`config.mk`:
```
export PLATFORM = ihp-sg13g2
export DESIGN_NAME = uart_piso_tx_flat
export DESIGN_NICKNAME = d
export VERILOG_FILES = /design/src/rtl/uart_pkg.sv /design/src/rtl/uart_piso_tx_if.sv /design/src/rtl/uart_baud_cnt.sv /design/src/rtl/uart_piso_tx.sv /design/src/flat_wrapper.sv
export SDC_FILE = /design/constraint.sdc
export NUM_CORES = 1
export LEC_CHECK = 0
export BUFFER_PORTS_ARGS = -buffer_cell sg13g2_buf_4
export CORE_MARGIN = 20
export CORE_UTILIZATION = 55
export CTS_CLUSTER_DIAMETER = 100
export DETAILED_ROUTE_END_ITERATION = 7
export GPL_ROUTABILITY_DRIVEN = 0
export HOLD_SLACK_MARGIN = 0.12
export PLACE_DENSITY_LB_ADDON = 0.08
export SLEW_MARGIN = 20
export SYNTH_ARGS = -nofsm -noshare
export SYNTH_HDL_FRONTEND = slang
export SYNTH_SLANG_ARGS = --single-unit
```
`constraint.sdc`:
```
create_clock -name i_clk -period 2.3 [get_ports i_clk]
set_input_delay 0.115 -clock i_clk [delete_from_list [all_inputs] [get_ports i_clk]]
set_output_delay 0.115 -clock i_clk [all_outputs]
set_load 0.01 [all_outputs]
```
`src/rtl/uart_pkg.sv`:
```
// Shared state encoding and frame-geometry helpers for the UART transmitter.
package uart_pkg;

   typedef enum logic [2:0] {
      IDLE,
      START,
      DATA,
      PARITY,
      STOP
   } tx_state_e;

   function automatic int frame_bits(input int data_w, input int parity_en, input int stop_bits);
      return 1 + data_w + parity_en + stop_bits;
   endfunction

   function automatic int cnt_w(input int n);
      return (n < 2) ? 1 : $clog2(n);
   endfunction

endpackage

```
`src/rtl/uart_piso_tx_if.sv`:
```
// Producer-side handshake plus serial line and status for the UART transmitter.
interface uart_piso_tx_if #(
   parameter int DATA_W = 8
);
   logic [DATA_W-1:0] tx_data;
   logic              tx_valid;
   logic              tx_ready;
   logic              serial_out;
   logic              tx_busy;
   logic              tx_done;

   modport master (
      output tx_data, tx_valid,
      input  tx_ready, serial_out, tx_busy, tx_done
   );

   modport slave (
      input  tx_data, tx_valid,
      output tx_ready, serial_out, tx_busy, tx_done
   );
endinterface

```
`src/rtl/uart_baud_cnt.sv`:
```
// Bit-time divider: counts 0..CLKS_PER_BIT-1 while enabled, strobes o_bit_end on the last cycle.
// Held at zero while disabled; i_restart realigns the count when a new frame loads.
module uart_baud_cnt
   import uart_pkg::*;
#(
   parameter int CLKS_PER_BIT = 16
) (
   input  logic i_clk,
   input  logic i_clr_n,
   input  logic i_en,
   input  logic i_restart,
   output logic o_bit_end
);
   localparam int            CW   = cnt_w(CLKS_PER_BIT);
   localparam logic [CW-1:0] LAST = CW'(CLKS_PER_BIT - 1);

   logic [CW-1:0] r_cnt;

   always_ff @(posedge i_clk or negedge i_clr_n) begin
      if (!i_clr_n) begin
         r_cnt <= '0;
      end else if (i_restart || !i_en || o_bit_end) begin
         r_cnt <= '0;
      end else begin
         r_cnt <= r_cnt + 1'b1;
      end
   end

   assign o_bit_end = i_en && (r_cnt == LAST);

endmodule

```
`src/rtl/uart_piso_tx.sv`:
```
// Parallel-in/serial-out UART transmitter with a one-word holding buffer for back-to-back frames.
// Outputs are registered one cycle behind the FSM; TX_READY is low while the holding buffer is full.
module uart_piso_tx
   import uart_pkg::*;
#(
   parameter int DATA_W       = 8,
   parameter int CLKS_PER_BIT = 16,
   parameter int STOP_BITS    = 1,
   parameter int PARITY_EN    = 0,
   parameter int PARITY_ODD   = 0,
   parameter int LSB_FIRST    = 1
) (
   input  logic           i_clk,
   input  logic           i_clr_n,
   uart_piso_tx_if.slave  io_tx
);
   localparam int BW = cnt_w(DATA_W);

   generate
      if (DATA_W < 5 || DATA_W > 9) begin : g_bad_data_w
         $error("uart_piso_tx: DATA_W must be in 5..9");
      end
      if (CLKS_PER_BIT < 2) begin : g_bad_clks
         $error("uart_piso_tx: CLKS_PER_BIT must be >= 2");
      end
      if (STOP_BITS != 1 && STOP_BITS != 2) begin : g_bad_stop
         $error("uart_piso_tx: STOP_BITS must be 1 or 2");
      end
   endgenerate

   tx_state_e         r_state;
   tx_state_e         w_state_nxt;
   logic [DATA_W-1:0] r_shift;
   logic [DATA_W-1:0] r_buf;
   logic              r_buf_full;
   logic              r_par;
   logic [BW-1:0]     r_bit_cnt;
   logic              r_ready;
   logic              r_serial;
   logic              r_busy;
   logic              r_done;

   logic              w_bit_end;
   logic              w_accept;
   logic              w_last_data;
   logic              w_last_stop;
   logic              w_frame_end;
   logic              w_load;
   logic              w_load_from_buf;
   logic              w_to_buf;
   logic              w_line;
   logic [DATA_W-1:0] w_load_word;
   logic [DATA_W-1:0] w_load_ord;

   uart_baud_cnt #(
      .CLKS_PER_BIT (CLKS_PER_BIT)
   ) u_baud (
      .i_clk     (i_clk),
      .i_clr_n   (i_clr_n),
      .i_en      (r_state != IDLE),
      .i_restart (w_load),
      .o_bit_end (w_bit_end)
   );

   assign w_accept    = io_tx.tx_valid && r_ready;
   assign w_last_data = (r_bit_cnt == BW'(DATA_W - 1));
   assign w_last_stop = (r_bit_cnt == BW'(STOP_BITS - 1));
   assign w_frame_end = (r_state == STOP) && w_bit_end && w_last_stop;
   // An accept can only land in the buffer when it is not consumed by a direct load.
   assign w_to_buf    = w_accept && !w_load;

   always_ff @(posedge i_clk or negedge i_clr_n) begin
      if (!i_clr_n) begin
         r_state <= IDLE;
      end else begin
         r_state <= w_state_nxt;
      end
   end

   always_comb begin
      w_state_nxt     = r_state;
      w_load          = 1'b0;
      w_load_from_buf = 1'b0;
      case (r_state)
         IDLE: begin
            if (w_accept) begin
               w_state_nxt = START;
               w_load      = 1'b1;
            end
         end
         START: begin
            if (w_bit_end) w_state_nxt = DATA;
         end
         DATA: begin
            if (w_bit_end && w_last_data) w_state_nxt = (PARITY_EN != 0) ? PARITY : STOP;
         end
         PARITY: begin
            if (w_bit_end) w_state_nxt = STOP;
         end
         STOP: begin
            if (w_frame_end) begin
               if (r_buf_full) begin
                  w_state_nxt     = START;
                  w_load          = 1'b1;
                  w_load_from_buf = 1'b1;
               end else if (w_accept) begin
                  w_state_nxt = START;
                  w_load      = 1'b1;
               end else begin
                  w_state_nxt = IDLE;
               end
            end
         end
         default: w_state_nxt = IDLE;
      endcase
   end

   // Words are stored in transmit order so the shifter always sends bit 0.
   always_comb begin
      w_load_word = w_load_from_buf ? r_buf : io_tx.tx_data;
      w_load_ord  = '0;
      for (int i = 0; i < DATA_W; i++) begin
         w_load_ord[i] = (LSB_FIRST != 0) ? w_load_word[i] : w_load_word[DATA_W-1-i];
      end
   end

   always_ff @(posedge i_clk or negedge i_clr_n) begin
      if (!i_clr_n) begin
         r_shift    <= '0;
         r_buf      <= '0;
         r_buf_full <= 1'b0;
         r_par      <= 1'b0;
         r_bit_cnt  <= '0;
      end else begin
         if (w_load) begin
            r_shift   <= w_load_ord;
            r_par     <= (^w_load_word) ^ (PARITY_ODD != 0);
            r_bit_cnt <= '0;
         end else if (w_bit_end) begin
            if (r_state == DATA) begin
               r_shift   <= r_shift >> 1;
               r_bit_cnt <= w_last_data ? '0 : r_bit_cnt + 1'b1;
            end else if (r_state == STOP) begin
               r_bit_cnt <= r_bit_cnt + 1'b1;
            end
         end
         if (w_load_from_buf) begin
            r_buf_full <= 1'b0;
         end else if (w_to_buf) begin
            r_buf      <= io_tx.tx_data;
            r_buf_full <= 1'b1;
         end
      end
   end

   always_comb begin
      w_line = 1'b1;
      case (r_state)
         START:   w_line = 1'b0;
         DATA:    w_line = r_shift[0];
         PARITY:  w_line = r_par;
         default: w_line = 1'b1;
      endcase
   end

   always_ff @(posedge i_clk or negedge i_clr_n) begin
      if (!i_clr_n) begin
         r_serial <= 1'b1;
         r_busy   <= 1'b0;
         r_done   <= 1'b0;
         r_ready  <= 1'b0;
      end else begin
         r_serial <= w_line;
         r_busy   <= (r_state != IDLE);
         r_done   <= w_frame_end;
         r_ready  <= w_load_from_buf || (!w_to_buf && !r_buf_full);
      end
   end

   assign io_tx.tx_ready   = r_ready;
   assign io_tx.serial_out = r_serial;
   assign io_tx.tx_busy    = r_busy;
   assign io_tx.tx_done    = r_done;

endmodule

```
`src/flat_wrapper.sv`:
```
// flat-port wrapper written by rule: the top's interface ports become plain ports
module uart_piso_tx_flat import uart_pkg::*;
#(
   parameter int DATA_W       = 8,
   parameter int CLKS_PER_BIT = 16,
   parameter int STOP_BITS    = 1,
   parameter int PARITY_EN    = 0,
   parameter int PARITY_ODD   = 0,
   parameter int LSB_FIRST    = 1
)
  (i_clk, i_clr_n, io_tx_tx_data, io_tx_tx_valid, io_tx_tx_ready, io_tx_serial_out, io_tx_tx_busy, io_tx_tx_done);
  uart_piso_tx_if #(.DATA_W(DATA_W)) io_tx_i ();
  input  logic i_clk;
  input  logic i_clr_n;
  input wire logic [$bits(io_tx_i.tx_data)-1:0] io_tx_tx_data;
  input wire logic [$bits(io_tx_i.tx_valid)-1:0] io_tx_tx_valid;
  output wire logic [$bits(io_tx_i.tx_ready)-1:0] io_tx_tx_ready;
  output wire logic [$bits(io_tx_i.serial_out)-1:0] io_tx_serial_out;
  output wire logic [$bits(io_tx_i.tx_busy)-1:0] io_tx_tx_busy;
  output wire logic [$bits(io_tx_i.tx_done)-1:0] io_tx_tx_done;
  assign io_tx_i.tx_data = io_tx_tx_data;
  assign io_tx_i.tx_valid = io_tx_tx_valid;
  assign io_tx_tx_ready = io_tx_i.tx_ready;
  assign io_tx_serial_out = io_tx_i.serial_out;
  assign io_tx_tx_busy = io_tx_i.tx_busy;
  assign io_tx_tx_done = io_tx_i.tx_done;
  uart_piso_tx #(.DATA_W(DATA_W), .CLKS_PER_BIT(CLKS_PER_BIT), .STOP_BITS(STOP_BITS), .PARITY_EN(PARITY_EN), .PARITY_ODD(PARITY_ODD), .LSB_FIRST(LSB_FIRST)) u_core (.i_clk(i_clk), .i_clr_n(i_clr_n), .io_tx(io_tx_i));
endmodule
```
* Yosys cells after proc, flatten, opt, wreduce, memory -nomap -nowiden
Index checks and enable logic that the tools add are counted.
** Word-level totals
- Register bits after elaboration :: 32
- Output and inout bits :: 4
- Input bits :: 11
- Word-level logic and storage cells :: 79
** Operators by class
- Reduce and logical (&&, ||, !) cells :: 26
- Equality and inequality tests :: 11
- Bitwise logic cells :: 1
- Muxes and demuxes :: 28
- Add/subtract/negate cells :: 2
** Operators with widths (count)
- $mux W3 :: 11
- $mux W8 :: 4
- $pmux W3 S5 :: 1
- $mux W1 :: 9
- $reduce_xor A8 Y1 :: 1
- $logic_and A1 B1 Y1 :: 7
- $eq A3 B2 Y1 const B :: 2
- $eq A3 B3 Y1 const B :: 2
- $logic_not A3 Y1 :: 2
- $ne A2 B1 Y1 const B :: 3
- $reduce_and A2 Y1 :: 3
- $reduce_bool A2 Y1 :: 3
- $reduce_bool A3 Y1 :: 2
- $reduce_and A5 Y1 :: 1
- $add A4 B1 Y4 const B :: 1
- $eq A4 B4 Y1 const B :: 1
- $logic_not A1 Y1 :: 4
- $mux W4 :: 1
- $ne A2 B2 Y1 const B :: 2
- $add A3 B1 Y3 const B :: 1
- $eq A3 B1 Y1 const B :: 1
- $logic_or A1 B1 Y1 :: 3
- $pmux W1 S3 :: 1
- $pmux W1 S2 :: 1
- $not A1 Y1 :: 1

* Longest topological paths before layout
Gate-level depths: netlist of the first run.
- Depth in word-level cells :: 11
- Gate-level depth with buffers :: 7
- Gate-level depth less buffers :: 5

* Hierarchy
Synthesis of the first run repeated with hierarchy kept, for this count alone.
** Unflattened totals
- Cell total of the unflattened synthesis :: 140
- Area total of the unflattened synthesis :: 2975.5 um^2
** By module, submodules not included
- uart_piso_tx :: cells an instance 124, times used 1, seq. area each 1371.7 um^2, area an instance 2667.1 um^2
- uart_baud_cnt :: cells an instance 16, times used 1, seq. area each 196.0 um^2, area an instance 308.4 um^2

* Worst setup path before layout of the first run
No wires, ideal clock.
- Kind :: flip-flop to flip-flop
- Start point :: reg u_core.u_baud.r_cnt[0]
- End point :: reg u_core.r_shift[7]
- Required time :: 2.178 ns
- Buffers on the path :: 2
- Clock period less this slack :: 1.214 ns
- Cell stages (with the launch flop) :: 8
- Setup time :: 0.122 ns
- Setup slack :: 1.086 ns
- Arrival time :: 1.092 ns
- Cells stage by stage :: dfrbpq_1 nand4_1 buf_4 nor4_2 and4_1 buf_8 mux2_1 mux2_1
** On the way
- Longest elaborated chain between the ends :: 8
- Elaborated cells between the ends (all ways) :: 13
- Those cells by class :: eq/ne: 1; mux: 6; reduce/logical: 6
** RTL lines
- start: declaration :: RTL line uart_baud_cnt.sv:17 : logic [CW-1:0] r_cnt;
- start signal: assignment :: RTL line uart_baud_cnt.sv:25 : r_cnt <= r_cnt + 1'b1;
- $eq A4 B4 Y1 (*) :: RTL line uart_baud_cnt.sv:29 : assign o_bit_end = i_en && (r_cnt == LAST);
- $logic_and A1 B1 Y1 (*) :: RTL line uart_baud_cnt.sv:29
- $logic_and A1 B1 Y1 (2 in series) :: RTL line uart_piso_tx.sv:68 : assign w_frame_end = (r_state == STOP) && w_bit_end && w_last_stop;
- $mux W1 :: RTL line uart_piso_tx.sv:101 : if (w_frame_end) begin
- $pmux W1 S2 or $mux W1 (tied branches) :: RTL line uart_piso_tx.sv:84 : case (r_state)
- $reduce_bool A2 Y1 (no line) or $mux W8 (tied branches)
- $reduce_and A2 Y1 (no line) or $mux W8 (tied branches)
- end signal: assignment :: RTL line uart_piso_tx.sv:136 : r_shift <= w_load_ord;
- end signal: assignment :: RTL line uart_piso_tx.sv:141 : r_shift <= r_shift >> 1;
- end: declaration :: RTL line uart_piso_tx.sv:33 : logic [DATA_W-1:0] r_shift;
Mark *: on every way between the ends. The rest lies on a longest branch, timed or not.
A chain may end at the register's enable or synchronous reset.

* Worst setup path after layout of the first run
- Start point :: reg u_core.u_baud.r_cnt[0]
- End point :: reg u_core.r_shift[3]
Same word-level chain as after synthesis.

==> out/metrics.cfg, run 1 <==
[clock_tree]
ctsLongestPathBuffers = 2
clock_sinks = 32
postCtsSetupBuffers = 0
clkLatencyLatePin_ns = 0.22
cts_tree = built
cts_buffers = 9
cts_root_buf = buf_4
htreeDepth = 3
cts_hold_buffers = 9
cts_resized = 0
cts.clk_slew.worst_paths_ns = 0.04

[floorplan]
start_util_pct = 60.1
ios = 15
n_tap_cell = 0
fp-row-count = 18
die_area_sq_um = 13000
die_w_um = 114
die_height_um = 114
core_area_sq_um = 5030

[sta]
skew_ns = 0.00356
max_freq_mhz = 641
slew_headroom_pct = 81.7
hold_violations = 0
finalSetupViolCount = 0
grt_setup_unrepaired = false
hold_ws_ns = 0.147
layout_min_cycle_time_ns = 1.56
fanout_violations = 0
period_share_pct = 67.8
tns_ns = 0
drv_slew = 0
worstMarginPinSlew_ns = 0.458

[setup_path]
r2r-start = u_core.u_baud.r_cnt[0]$_DFF_PN0_
cp-end-kind = flop
crit_type = reg -> reg
rr_endpoint = u_core.r_shift[3]$_DFFE_PN0P_
cp-start-kind = flop
rrSetupSlack_ns = 0.74
required_ns = 2.40
reg2reg_depth = 7
crit_arrival_ns = 1.66
cp_max_fo = 8

[finish]
multi_input_area_sq_um = 1350
layout-drive-gt1-share_pct = 14.7
diodes = 0
fill_cells = 234
final_nets = 190
stdcell_count = 177
seqCellArea_sq_um = 1570
area_delta_synth_final_pct = 15.2

[power_and_ir_drop]
p_total_uw = 1880
p_leak_uw = 0.120
p_per_area_nw_per_um2 = 539
peakVddDrop_v = 0.00335

[place]
hpwl_um = 3090
portBuffers = 14
place_inst = 159

[synth]
yosys_warnings = 1
synth_top_area_cell = dfrbpq_1
synthesis.instances = 141
synth_top_cell_area_share_pct = 51.9
yosysUniqueCellTypes = 27
netlist_area_sq_um = 3020
syn_nets = 152
synth.avg_cell_area_sq_um = 21.4
synth-seq-area-share_pct = 51.9
synth_area_leaders = dfrbpq_1, mux2_1, xnor2_1, xor2_1, nor2_1
ys_ff_latch = 32
synth_ff_type = dfrbpq_1

[hold_path]
hp-class = in -> reg
hold_start = io_tx_tx_valid
worstHoldEndpoint = u_core.io_tx.tx_ready$_DFF_PN0_
hold_depth = 4

[drt]
drt_iter0_markers = 44
metal2_length_um = 2310
drtAntennaViolNets = 0
drc = 0
top_layer = Metal4
wl_per_cell_um = 24.5
wl_metal4_um = 57
routed_wirelength_um = 4330
dr.pass1.iters = 4
num_vias = 1081
wl_metal3_um = 1960
via_per_inst = 6.11

[global_route]
antenna_found_initial = 0
grt_max_degree = 9
grt_overflow = 0
grt_pass1_vias = 1220
grt_use_total_pct = 5.31
grt_pass1_wl_um = 7280

[job]
maxCapViolations = 0

[run_status]
status = complete, no violations

==> worst max path at each step <==
stage | from | to | cells past startpoint
after global placement | u_core.u_baud.r_cnt[0]$_DFF_PN0_ | u_core.r_shift[3]$_DFFE_PN0P_ | 7
after global routing | u_core.u_baud.r_cnt[0]$_DFF_PN0_ | u_core.r_shift[2]$_DFFE_PN0P_ | 7
after CTS | u_core.u_baud.r_cnt[0]$_DFF_PN0_ | u_core.r_shift[3]$_DFFE_PN0P_ | 7
after floorplan | u_core.u_baud.r_cnt[0]$_DFF_PN0_ | u_core.r_shift[7]$_DFFE_PN0P_ | 7
final | u_core.u_baud.r_cnt[0]$_DFF_PN0_ | u_core.r_shift[3]$_DFFE_PN0P_ | 7
after detailed placement | u_core.u_baud.r_cnt[0]$_DFF_PN0_ | u_core.r_shift[3]$_DFFE_PN0P_ | 7
==> kinds of logic (layout without fill, tap and decap cells) <==
logic type | count (synthesis) | after routing | share of synthesized area (%)
mux | 33 | 33 | 19.8
flops | 32 | 32 | 51.9
compound gates | 12 | 12 | 3.78
simple gates | 34 | 34 | 10.9
buf+inv | 9 | 45 | 3.60
xor+xnor | 21 | 21 | 10.1
==> critical path, cell delays in order, from the launching register on <==
cell and delay (ns):
dfrbpq_1 0.23, nand4_1 0.12, buf_1 0.17, nor4_2 0.15, and4_1 0.21, buf_1 0.22, mux2_1 0.22, mux2_1 0.11
==> through the flow <==
step	util [%]	setup slack (ns)	area [sq um]
2_1_floorplan	-	1.09	3020
3_3_place_gp	63.7	0.807	3210
3_5_place_dp	63.7	0.762	3210
4_1_cts	69.3	0.751	3480
5_1_grt	69.3	0.613	3480
6_report	69.3	0.740	3480
==> cells in the final DEF, fill, tap and decap left out <==
master,synthesis,routed
a21oi_1,6,6
or4_1,1,1
dfrbpq_1,32,32
buf_1,1,10
a21o_1,1,1
and2_1,3,3
and4_1,1,1
dlygate4sd3_1,0,9
nor2b_1,2,2
nand2_1,7,7
o21ai_1,4,4
nand2b_1,1,1
inv_1,3,3
xnor2_1,15,15
or3_1,1,1
nor2_2,1,1
nor3_1,2,2
mux2_1,33,33
buf_4,2,23
nor2_1,8,8
xor2_1,6,6
nand3b_1,1,1
nand3_1,3,3
a22oi_1,1,1
nand4_1,1,1
nor4_2,2,2
==> registers in the layout, summed over array words and instances (netlist names) <==
register and count:
u_core.io_tx.serial_out 1, u_core.io_tx.tx_busy 1, u_core.io_tx.tx_done 1, u_core.io_tx.tx_ready 1, u_core.r_bit_cnt 3, u_core.r_buf 8
u_core.r_buf_full 1, u_core.r_par 1, u_core.r_shift 8, u_core.r_state 3, u_core.u_baud.r_cnt 4
==> layout make-up <==
| cell class | count | share of cell area, % |
|---|---|---|
| inverter | 3 | 0.469 |
| sequential | 32 | 45.0 |
| clock buffer | 9 | 3.75 |
| multi-input combinational | 100 | 38.6 |
| timing repair buffer | 33 | 12.1 |
==> cells in the mapped netlist (3+ instances only) <==
cell,n
and2_1,3
xnor2_1,15
mux2_1,33
a21oi_1,6
o21ai_1,4
nor2_1,8
nand3_1,3
dfrbpq_1,32
xor2_1,6
nand2_1,7
inv_1,3
==> metal layers <==
layer / vias up / global-route usage, %
Metal3: 9 / 8.57
Metal5: - / 0
Metal2: 485 / 13.2
Metal1: 587 / -
Metal4: 0 / 0
==> power by group <==
| group | internal (uW) | total [uW] | switching [uW] |
|---|---|---|---|
| registers | 1070 | 1190 | 120 |
| clock network | 143 | 266 | 123 |
| logic | 266 | 425 | 160 |
| total | 1470 | 1880 | 403 |
Power figures use the tool's default switching activity.
==> run 2: changes to the inputs <==
- ABC_AREA: not set -> 1
- clock period: 2.3 -> 1.5 ns (I/O delays scaled with it)
==> run 2 against run 1 <==
Net effect: maximum frequency up 10%; first-iteration DRC count up 130%; register-to-register slack worse by 0.66 ns; core utilization up 2.4 points; non-clock buffer count up 17.
==> out/metrics.cfg, run 2 <==
[clock_tree]
cts.clk_slew.worst_paths_ns = 0.04
htreeDepth = 3
cts_tree = built
clock_sinks = 32
cts_buffers = 9
clkLatencyLatePin_ns = 0.22
cts_root_buf = buf_4
ctsLongestPathBuffers = 2

[power_and_ir_drop]
p_leak_uw = 0.121
peakVddDrop_v = 0.00626
p_per_area_nw_per_um2 = 472

[synth]
yosys_warnings = 1
synthSimpleGateAreaFrac_pct = 24.9
synthesis.instances = 211
synth_top_area_cell = dfrbpq_1
synth_top_cell_area_share_pct = 50.3
synth_ff_type = dfrbpq_1
synth-compound-area-share_pct = 10.5
yosys-mux-area-fraction_pct = 2.91
syn_nets = 222
synth.avg_cell_area_sq_um = 14.8
synth-seq-area-share_pct = 50.3
yosysUniqueCellTypes = 21
synth_area_leaders = dfrbpq_1, nand2_1, inv_1, o21ai_1, nand2_2
synth.most_common_cell = nand2_1
synth_comb_area_leader = simple AND/OR/NAND/NOR gates
netlist_top_cells_count = nand2_1, inv_1, dfrbpq_1
ys_ff_latch = 32
synth-xor-area-share_pct = 4.19
netlist_area_sq_um = 3120

[setup_path]
crit_type = reg -> reg
r2r-start = u_core.u_baud.r_cnt[0]$_DFF_PN0_
required_ns = 1.60
cp-start-kind = flop
reg2reg_depth = 13
cp_max_fo = 8
rrSetupSlack_ns = 0.08
cp-end-kind = flop
crit_arrival_ns = 1.52
rr_endpoint = u_core.r_par$_DFFE_PN0P_

[sta]
max_freq_mhz = 706
grt_setup_unrepaired = true
slew_headroom_pct = 90.6
skew_ns = 0.00538
setup_ws_ns = 0.0842
fanout_violations = 0
finalSetupViolCount = 0
worstMarginPinSlew_ns = 0.237
hold_violations = 0
layout_min_cycle_time_ns = 1.42
tns_ns = 0
drv_slew = 0
period_share_pct = 94.4

[hold_path]
worstHoldEndpoint = u_core.r_state[1]$_DFFE_PN0P_
hold_depth = 5
hp-class = in -> reg
hold_start = io_tx_tx_valid

[place]
portBuffers = 14
dp_slack_ns = 0.0527
hpwl_um = 3980

[drt]
drt_iter0_markers = 99
num_vias = 1519
wl_per_cell_um = 20.0
drtAntennaViolNets = 0
via_per_inst = 5.71
routed_wirelength_um = 5310
drc = 0
dr.pass1.iters = 4

[floorplan]
core_area_sq_um = 5380
die_w_um = 115
die_height_um = 115
start_util_pct = 58.0
die_area_sq_um = 13300
ios = 15
fp-row-count = 19
n_tap_cell = 0

[finish]
final_nets = 279
diodes = 0
layout-drive-gt1-share_pct = 21.8
area_delta_synth_final_pct = 23.6
final_common_cell = nand2_1
reg_top3 = u_core.r_buf (8), u_core.r_shift (8), u_core.u_baud.r_cnt (4)
final_cell_mix = nand2_1, inv_1, dfrbpq_1
fill_cells = 259

[global_route]
antenna_found_initial = 0
grt_pass1_vias = 1442
grt_pass1_wl_um = 8500
grt_use_total_pct = 5.71
grt_max_degree = 9
grt_overflow = 0

[job]
maxCapViolations = 0

[run_status]
status = complete, no violations

[run 2: cell type report]
| class | count | area [sq um] | area share (%) |
|---|---|---|---|
| repair buffers | 50 | 602 | 15.6 |
| flip-flops and latches | 32 | 1570 | 40.8 |
| inverters | 33 | 180 | 4.66 |
| clock buffers | 9 | 131 | 3.39 |
| multi-input cells | 142 | 1370 | 35.5 |
[run 2: worst max path at each step]
stage,start,cells after the start,endpoint
final,u_core.u_baud.r_cnt[0]$_DFF_PN0_,13,u_core.r_par$_DFFE_PN0P_
after global placement,u_core.u_baud.r_cnt[0]$_DFF_PN0_,11,u_core.r_shift[6]$_DFFE_PN0P_
after CTS,u_core.r_bit_cnt[0]$_DFFE_PN0P_,10,u_core.r_par$_DFFE_PN0P_
after global routing,u_core.u_baud.r_cnt[0]$_DFF_PN0_,11,u_core.r_par$_DFFE_PN0P_
after detailed placement,u_core.r_bit_cnt[0]$_DFFE_PN0P_,10,u_core.r_par$_DFFE_PN0P_
after floorplan,u_core.r_state[2]$_DFFE_PN0P_,12,u_core.r_par$_DFFE_PN0P_
[run 2: timing repair]
item                                   4_1_cts  5_1_grt
hold buffers                                 9        0
endpoints found under the hold margin       12        0
gates resized for setup                      0       18
setup buffers                                0        9
setup endpoints to repair                    0       11
[run 2: worst max-delay path, stage by stage (launching register included)]
cell and delay, ns:
dfrbpq_2 0.20, nand2_2 0.06, nor3_2 0.15, nand4_1 0.22, buf_4 0.16, nand2_2 0.05, nand2_2 0.07, buf_1 0.08
xor2_1 0.09, nand2_1 0.04, nand2_1 0.05, nand2_1 0.04, nand3_1 0.07, nand2_1 0.04
[run 2: cell families (layout without fill, tap and decap cells)]
group,Yosys count,count (layout)
buf+inv,37,92
mux,5,5
flops,32,32
simple gates,94,94
xor+xnor,9,9
compound gates,34,34
[run 2: stage by stage]
stage	instances	util, %	cell area [sq um]	hold slack (ns)	power [uW]
floorplan	211	-	3120	0.172	1340
global placement	239	64.0	3440	0.269	1390
detailed placement	239	64.0	3440	0.270	1400
CTS	257	69.2	3720	0.205	1820
global route	266	71.6	3850	0.231	1890
finish	266	71.6	3850	0.211	1820
[run 2: where the power goes]
part	internal (uW)	switching [uW]
combinational	91.8	60.8
clock	219	190
sequential	1220	33.5
[run 2: per-layer routing]
| layer | share of wire (%) | vias up | routed length (um) | track usage (%) |
|---|---|---|---|---|
| Metal1 | - | 809 | - | - |
| Metal2 | 57 | 665 | 3010 | 16.3 |
| Metal3 | 38 | 45 | 2020 | 7.72 |
| Metal4 | 5.2 | 0 | 275 | 0 |
| Metal5 | 0 | - | 0 | 0 |
==> run 3: changes to the inputs <==
- ABC_AREA: 1 -> not set
- SETUP_SLACK_MARGIN: not set -> 0.3
- clock period: 1.5 -> 1.8 ns (I/O delays scaled with it)
==> run 3 against run 2 <==
Net effect: final cell count decreased by 32%; core utilization down 1.6 points; via count fell by 30%; clock skew barely moved; non-clock buffer count decreased by 14; largest cell class unchanged; hold slack better by 0.097 ns; die area is 2.0% lower; sequential power is 20% higher; clock power shrank 17%; power rose by 32%; global-route usage is 0.51 points lower.
==> out/metrics.cfg, run 3 (synthesis gave the netlist of run 1 again) <==
[global_route]
use_metal4_pct = 0
antenna_found_initial = 0
use_metal2_pct = 13.2
grt_pass1_wl_um = 7200
grt_max_degree = 9
grt_pass1_vias = 1201
grt_use_total_pct = 5.20
metal3_usage_pct = 8.23
busiest_layer = Metal2
grt_overflow = 0

[sta]
drv_slew = 0
period_share_pct = 77.3
max_freq_mhz = 718
tns_ns = 0
fanout_violations = 0
grt_setup_unrepaired = false
hold_violations = 0
layout_min_cycle_time_ns = 1.39
skew_ns = 0.00505
finalSetupViolCount = 0
setup_ws_ns = 0.408
worstMarginPinSlew_ns = 0.246
slew_headroom_pct = 90.2

[power_and_ir_drop]
p_per_area_nw_per_um2 = 683
p_sw_share_pct = 21.7
p_leak_uw = 0.119
power_frac_seq_pct = 62.9
combPwrFrac_pct = 22.9
p_switching_uw = 521
p_total_uw = 2410
peakVddDrop_v = 0.00401
p_int_uw = 1880
clkPwrFrac_pct = 14.2

[finish]
diodes = 0
area_delta_synth_final_pct = 16.6
final_nets = 193
layout-drive-gt1-share_pct = 15.6
final_cell_mix = mux2_1, dfrbpq_1, buf_4
fin_area_sq_um = 3520
final_common_cell = mux2_1
reg_top3 = u_core.r_buf (8), u_core.r_shift (8), u_core.u_baud.r_cnt (4)

[floorplan]
start_util_pct = 60.1
ios = 15
core_area_sq_um = 5030
n_tap_cell = 0
die_w_um = 114
die_height_um = 114
fp-row-count = 18
die_area_sq_um = 13000

[setup_path]
required_ns = 1.90
cp-end-kind = flop
cp_max_fo = 8
crit_arrival_ns = 1.49
cp-start-kind = flop
crit_type = reg -> reg

[drt]
num_vias = 1057
routed_wirelength_um = 4290
via_per_inst = 5.87
drtAntennaViolNets = 0
drc = 0
wl_per_cell_um = 23.8
drt_iter0_markers = 73
dr.pass1.iters = 4

[clock_tree]
postCtsSetupBuffers = 0
cts_buffers = 9
htreeDepth = 3
clkLatencyLatePin_ns = 0.22
cts_root_buf = buf_4
ctsLongestPathBuffers = 2
cts.clk_slew.worst_paths_ns = 0.04
clock_sinks = 32
cts_tree = built

[place]
placed_area_sq_um = 3230
hpwl_um = 3190
portBuffers = 14
dp_slack_ns = 0.294

[run_status]
status = complete, no violations

[hold_path]
hp-class = reg -> reg

[job]
maxCapViolations = 0

-- run 3: routing by layer --
metal   routed length (um)  up-vias
Metal1                   -      592
Metal2                2310      455
Metal3                1930       10
Metal4                  47        0
Metal5                   0        -
-- run 3: area by class of cell --
class,instances,area (sq um)
multi-input cells,100,1350
clock buffers,9,131
flip-flops and latches,32,1570
inverters,3,16.3
repair buffers,36,463
fillers,228,1510
-- run 3: power by group through the flow --
| stage | clock (uW) | combinational, uW | sequential, uW |
|---|---|---|---|
| detailed placement | 0 | 527 | 1520 |
| global placement | 0 | 522 | 1520 |
| global route | 379 | 607 | 1540 |
| CTS | 349 | 558 | 1510 |
| finish | 341 | 552 | 1510 |
| floorplan | 0 | 437 | 1470 |
-- run 3: stage by stage --
step	util, %	hold slack, ns	std cells
floorplan	-	0.187	141
global placement	64.2	0.283	161
detailed placement	64.2	0.285	161
CTS	70.1	0.311	180
global route	70.1	0.326	180
finish	70.1	0.308	180
-- run 3: path summary, 6_finish.rpt --
kind,slack [ns],end,startpoint,cells past startpoint
max,0.41,u_core.r_shift[4]$_DFFE_PN0P_,u_core.u_baud.r_cnt[0]$_DFF_PN0_,6
min,0.31,u_core.io_tx.tx_ready$_DFF_PN0_,u_core.r_buf_full$_DFFE_PN0P_,1
max reg2reg,0.41,u_core.r_shift[4]$_DFFE_PN0P_,u_core.u_baud.r_cnt[0]$_DFF_PN0_,6
min reg2reg,0.31,u_core.io_tx.tx_ready$_DFF_PN0_,u_core.r_buf_full$_DFFE_PN0P_,1
max in group asynchronous,0.88,u_core.r_par$_DFFE_PN0P_,i_clr_n,4
min in group asynchronous,0.43,u_core.r_buf[7]$_DFFE_PN0P_,i_clr_n,2
-- run 3: what timing repair did --
action	4_1_cts	5_1_grt
gates resized for setup	1	0
endpoints found under the setup margin	4	2
pin swaps	0	1
hold buffers	10	0
hold endpoints to repair	13	0
-- run 3: worst max-delay path, cell delays in order (launching register included) --
cell and delay [ns]:
dfrbpq_1 0.23, nand4_1 0.20, nor4_2 0.17, and4_1 0.22
buf_2 0.16, mux2_1 0.20, mux2_1 0.11
